--- config.mk ---
export PLATFORM = ihp-sg13g2
export DESIGN_NAME = counter_mod_n_presc_flat
export DESIGN_NICKNAME = d
export VERILOG_FILES = /design/src/rtl/counter_mod_n_presc_if.sv /design/src/rtl/counter_mod_n_presc.sv /design/src/flat_wrapper.sv
export SDC_FILE = /design/constraint.sdc
export NUM_CORES = 1
export LEC_CHECK = 0
export ABC_CLOCK_PERIOD_IN_PS = 1700
export BUFFER_PORTS_ARGS = -buffer_cell sg13g2_buf_2
export CORE_AREA = 20 20 83 86
export DETAILED_ROUTE_END_ITERATION = 10
export DIE_AREA = 0 0 103 106
export GPL_TIMING_DRIVEN = 0
export MAX_ROUTING_LAYER = Metal4
export REMOVE_ABC_BUFFERS = 1
export SYNTH_ARGS = -nofsm -noshare
export SYNTH_HDL_FRONTEND = slang
export SYNTH_SLANG_ARGS = --single-unit
--- constraint.sdc ---
create_clock -name Clk -period 1.7 [get_ports Clk]
set_input_delay 0.34 -clock Clk [delete_from_list [all_inputs] [get_ports Clk]]
set_output_delay 0.34 -clock Clk [all_outputs]
set_load 0.01 [all_outputs]
--- src/rtl/counter_mod_n_presc_if.sv ---
// Control/status bundle for counter_mod_n_presc: run/direction/load controls in, count/wrap/tick out.
interface counter_mod_n_presc_if #(
    parameter int WIDTH = 4
);
    logic             En;
    logic             Up;
    logic             Load;
    logic [WIDTH-1:0] Load_Val;
    logic [WIDTH-1:0] Count;
    logic             Tc;
    logic             Tick;

    modport master (
        output En, Up, Load, Load_Val,
        input  Count, Tc, Tick
    );

    modport slave (
        input  En, Up, Load, Load_Val,
        output Count, Tc, Tick
    );
endinterface

--- src/rtl/counter_mod_n_presc.sv ---
// Modulo-N up/down counter stepped by a one-cycle clock-enable prescaler tick.
// Build option: define COUNTER_PRESCALER_EN for the DIV prescaler; undefined steps every enabled cycle.
module counter_mod_n_presc #(
    parameter int WIDTH   = 4,
    parameter int MODULUS = 16,
    parameter int DIV     = 100_000_000
) (
    input  logic                   Clk,
    input  logic                   Reset,
    counter_mod_n_presc_if.slave   bus
);

    if ((MODULUS < 2) || (MODULUS > (2 ** WIDTH))) begin : g_bad_modulus
        $error("counter_mod_n_presc: MODULUS must satisfy 2 <= MODULUS <= 2**WIDTH");
    end

    if (DIV < 1) begin : g_bad_div
        $error("counter_mod_n_presc: DIV must be at least 1");
    end

    localparam logic [WIDTH-1:0] MAX_C = WIDTH'(MODULUS - 1);

    // Out-of-range load values saturate to the top of the count range.
    function automatic logic [WIDTH-1:0] clamp_load(input logic [WIDTH-1:0] v);
        logic [WIDTH-1:0] r;
        if (v > MAX_C) begin
            r = MAX_C;
        end else begin
            r = v;
        end
        return r;
    endfunction

    logic             tick_s;
    logic [WIDTH-1:0] count_q;
    logic [WIDTH-1:0] count_d;
    logic             tc_q;
    logic             tc_d;

`ifdef COUNTER_PRESCALER_EN
    localparam int               DIV_W    = (DIV > 1) ? $clog2(DIV) : 1;
    localparam logic [DIV_W-1:0] DIV_LAST = DIV_W'(DIV - 1);

    logic [DIV_W-1:0] div_q;
    logic [DIV_W-1:0] div_d;

    // Tick on the last prescaler phase; suppressed by reset and load.
    always_comb begin
        tick_s = bus.En & (div_q == DIV_LAST) & ~Reset & ~bus.Load;
    end

    // Prescaler next state: load discards the partial count, En=0 freezes it.
    always_comb begin
        div_d = div_q;
        if (bus.Load) begin
            div_d = {DIV_W{1'b0}};
        end else if (bus.En) begin
            if (div_q == DIV_LAST) begin
                div_d = {DIV_W{1'b0}};
            end else begin
                div_d = div_q + DIV_W'(1);
            end
        end else begin
            div_d = div_q;
        end
    end

    // Prescaler register.
    always_ff @(posedge Clk) begin
        if (Reset) begin
            div_q <= {DIV_W{1'b0}};
        end else begin
            div_q <= div_d;
        end
    end
`else
    // Without the prescaler every enabled cycle is a step.
    always_comb begin
        tick_s = bus.En & ~Reset & ~bus.Load;
    end
`endif

    // Count next state: load beats a coincident tick; wraps raise Tc for one cycle.
    always_comb begin
        count_d = count_q;
        tc_d    = 1'b0;
        if (bus.Load) begin
            count_d = clamp_load(bus.Load_Val);
        end else if (tick_s) begin
            if (bus.Up) begin
                if (count_q == MAX_C) begin
                    count_d = {WIDTH{1'b0}};
                    tc_d    = 1'b1;
                end else begin
                    count_d = count_q + WIDTH'(1);
                end
            end else begin
                if (count_q == {WIDTH{1'b0}}) begin
                    count_d = MAX_C;
                    tc_d    = 1'b1;
                end else begin
                    count_d = count_q - WIDTH'(1);
                end
            end
        end else begin
            count_d = count_q;
        end
    end

    // Count and terminal-count registers.
    always_ff @(posedge Clk) begin
        if (Reset) begin
            count_q <= {WIDTH{1'b0}};
            tc_q    <= 1'b0;
        end else begin
            count_q <= count_d;
            tc_q    <= tc_d;
        end
    end

    assign bus.Count = count_q;
    assign bus.Tc    = tc_q;
    assign bus.Tick  = tick_s;

endmodule
--- src/flat_wrapper.sv ---
// flat-port wrapper written by rule: the top's interface ports become plain ports
module counter_mod_n_presc_flat 
#(
    parameter int WIDTH   = 4,
    parameter int MODULUS = 16,
    parameter int DIV     = 100_000_000
)
  (Clk, Reset, bus_En, bus_Up, bus_Load, bus_Load_Val, bus_Count, bus_Tc, bus_Tick);
  counter_mod_n_presc_if #(.WIDTH(WIDTH)) bus_i ();
  input  logic Clk;
  input  logic Reset;
  input wire logic [$bits(bus_i.En)-1:0] bus_En;
  input wire logic [$bits(bus_i.Up)-1:0] bus_Up;
  input wire logic [$bits(bus_i.Load)-1:0] bus_Load;
  input wire logic [$bits(bus_i.Load_Val)-1:0] bus_Load_Val;
  output wire logic [$bits(bus_i.Count)-1:0] bus_Count;
  output wire logic [$bits(bus_i.Tc)-1:0] bus_Tc;
  output wire logic [$bits(bus_i.Tick)-1:0] bus_Tick;
  assign bus_i.En = bus_En;
  assign bus_i.Up = bus_Up;
  assign bus_i.Load = bus_Load;
  assign bus_i.Load_Val = bus_Load_Val;
  assign bus_Count = bus_i.Count;
  assign bus_Tc = bus_i.Tc;
  assign bus_Tick = bus_i.Tick;
  counter_mod_n_presc #(.WIDTH(WIDTH), .MODULUS(MODULUS), .DIV(DIV)) u_core (.Clk(Clk), .Reset(Reset), .bus(bus_i));
endmodule
==> impl_metrics.env <==
export IMPL_viasPerCell=5.000
export IMPL_holdBufCountCts=0
export IMPL_tap_cell_count=0
export IMPL_cpPeakStageDelay_ns=0.15
export IMPL_p_switching_mw=0.05475
export IMPL_worst_slack_ns=0.6066
export IMPL_path_class="in -> out"
export IMPL_clock_fmax_mhz=914.6
export IMPL_combPwrFrac_pct=14.1
export IMPL_pre_cts_ws_ns=0.5947
export IMPL_rsz0062_at_grt="no"
export IMPL_ant_nets=0
export IMPL_worstHoldEndpoint="u_core.bus.Count[0]$_SDFFE_PP0P_"
export IMPL_clock_path_buffers=2
export IMPL_area_delta_synth_final_pct=34.10
export IMPL_timing_final_crit_share_pct=64.32
export IMPL_dp_cells=52
export IMPL_nets=66
export IMPL_highest_layer="Metal3"
export IMPL_fp_dieW_um=103
export IMPL_tightest_slew_ns=0.1433
export IMPL_port_buffer_count=14
export IMPL_total_power_mw=0.2800
export IMPL_rows=16
export IMPL_crit_chain="buf_2 > inv_1 > and3_1 > buf_2"
export IMPL_slew_headroom_pct=94.28
export IMPL_ys_seq_elements=5
export IMPL_finalHoldViolCount=0
export IMPL_reg2reg_depth=4
export IMPL_ios=15
export IMPL_start_kind="input pin"
export IMPL_synth_avg_cell_area_um2=16.28
export IMPL_cts_sinks=5
export IMPL_hold_class="in -> reg"
export IMPL_arrival_ns=0.75
export IMPL_status="completed"
export IMPL_synthCells=34
export IMPL_yosysSeqAreaShare_pct=44.26
export IMPL_drv_fanout=0
export IMPL_final_setup_tns_ns=0
export IMPL_gp_congestion=0.6337
export IMPL_grt_pass1_wl_um=1807
export IMPL_p_seq_share_pct=62.2
export IMPL_r2r_start="u_core.bus.Count[0]$_SDFFE_PP0P_"
export IMPL_worstSetupEndpointType="primary output"
export IMPL_netlist_area_um2=553.4
export IMPL_min_path_cells=2
export IMPL_wl_metal3_um=714
export IMPL_cts_tree="built"
export IMPL_start_util_pct=14.66
export IMPL_finClkSkew_ns=0.002775
export IMPL_final_util_pct=19.66
export IMPL_post_cts_setup_buffer_count=0
export IMPL_yosysWarnings=1
export IMPL_cap_viol_max_count=0
export IMPL_metal2Wirelength_um=448
export IMPL_path_common_cell="buf_2"
export IMPL_clkPwrFrac_pct=23.7
export IMPL_grt_pass1_vias=320
export IMPL_grt_max_degree=8
export IMPL_grt_usage_pct=2.315
export IMPL_p_per_area_nw_per_um2=377.4
export IMPL_power_internal_mw=0.2251
export IMPL_die_h_um=106
export IMPL_htreeDepth=1
export IMPL_drtPass1Iterations=2
export IMPL_power_leakage_nw=190.1
export IMPL_grt_overflow=0
export IMPL_drcViolationCount=0
export IMPL_yosysUniqueCellTypes=14
export IMPL_switching_share_pct=19.55
export IMPL_final_area_um2=742.1
export IMPL_hp_start="Reset"
export IMPL_wl_per_cell_um=20.75
export IMPL_numCtsBuffers=3
export IMPL_crit_required_ns=1.36
export IMPL_regToRegSetupSlack_ns=0.86
export IMPL_die_area_um2=10920
export IMPL_slew_violations=0
export IMPL_core_area_um2=3774
export IMPL_vias=280
export IMPL_crit_slowest_cell="and3_1"
export IMPL_ir_drop_mv=0.8152
export IMPL_antennaDiodeCount=0
export IMPL_place_area_um2=709.4
export IMPL_r2r_end="u_core.bus.Count[3]$_SDFFE_PP0P_"
export IMPL_grt_antenna_before_repair=0
export IMPL_fin_crit_ns=1.093
export IMPL_fin_cells=56
export IMPL_worst_hold_slack_ns=0.3151
export IMPL_cts_root_buffer="buf_2"
export IMPL_setup_viol=0
export IMPL_wl_um=1162
export IMPL_drive_gt1_share_pct=35.71
export IMPL_crit_fanout=7
export IMPL_clk_pin_slew_ns=0.04
export IMPL_drt_iter0_drc=9
export IMPL_ctsResizeCount=0
export IMPL_wl_metal4_um=0
export IMPL_clock_latency_ns=0.14
[per-layer routing]
layer   vias up  track usage [%]
Metal4        0                0
Metal3        0            3.621
Metal5        -                -
Metal2      120            2.805
Metal1      160                -
[kinds of logic after synthesis]
family	after synthesis	share of synthesized area, %
AOI/OAI and AO/OA	10	16.39
xor gates and xnor gates	4	10.49
buffers and inverters	3	2.951
DFF	5	44.26
muxes	1	3.607
other	1	1.311
and+or+nand+nor	10	20.98
[state kept, by name, summed over array words and instances (netlist names)]
signal	cells
u_core.bus.Count	4
u_core.bus.Tc	1
[cells in the mapped netlist]
master	count	area, um2
xor2_1	3	43.55
tiehi	1	7.258
mux2_2	1	19.96
nor3_1	1	9.072
and2_1	1	9.072
and3_1	3	38.10
inv_1	3	16.33
dfrbpq_1	5	244.9
o21ai_1	5	45.36
a21oi_1	5	45.36
xnor2_1	1	14.52
nor4_2	1	21.77
nand2_1	3	21.77
and4_2	1	16.33
[cell type report]
type                    instances  area (um2)
repair buffers                 14       127.0
multi-input cells              25       284.9
clock inverters                 1       5.443
flip-flops and latches          5       244.9
tie cells                       5       36.29
fillers                       281        3032
inverters                       3       16.33
clock buffers                   3       27.22
[cells in the final DEF, fill, tap and decap left out]
master / synthesis / routed
nor3_1: 1 / 1
xnor2_1: 1 / 1
o21ai_1: 5 / 5
and4_2: 1 / 1
a21oi_1: 5 / 5
nor4_2: 1 / 1
and2_1: 1 / 1
buf_2: 0 / 17
mux2_2: 1 / 1
dfrbpq_1: 5 / 5
and3_1: 3 / 3
inv_1: 3 / 4
xor2_1: 3 / 3
nand2_1: 3 / 3
tiehi: 1 / 5
[critical path, delay by kind of cell]
family	cells	cell delay (ns)
and+or+nand+nor	1	0.15
buffers and inverters	3	0.27
[power groups by stage]
stage          Combinational, mW  Clock (mW)  Sequential [mW]
5_1_grt                   0.0446      0.0756            0.175
3_3_place_gp              0.0400           0            0.175
6_report                  0.0394      0.0664            0.174
4_1_cts                   0.0405      0.0687            0.174
2_1_floorplan             0.0204           0            0.177
3_5_place_dp              0.0402           0            0.176
[how the worst max path moves through the flow]
stage | end | slack (ns) | depth (start not counted) | from
after detailed placement | bus_Tick | 0.59 | 4 | bus_Load
final | bus_Tick | 0.61 | 4 | bus_Load
after global placement | bus_Tick | 0.60 | 4 | bus_Load
after global routing | bus_Tick | 0.57 | 4 | bus_Load
after floorplan | bus_Tick | 0.79 | 2 | bus_Load
after CTS | bus_Tick | 0.59 | 4 | bus_Load
Note: power is estimated with default switching activity, not from simulation.
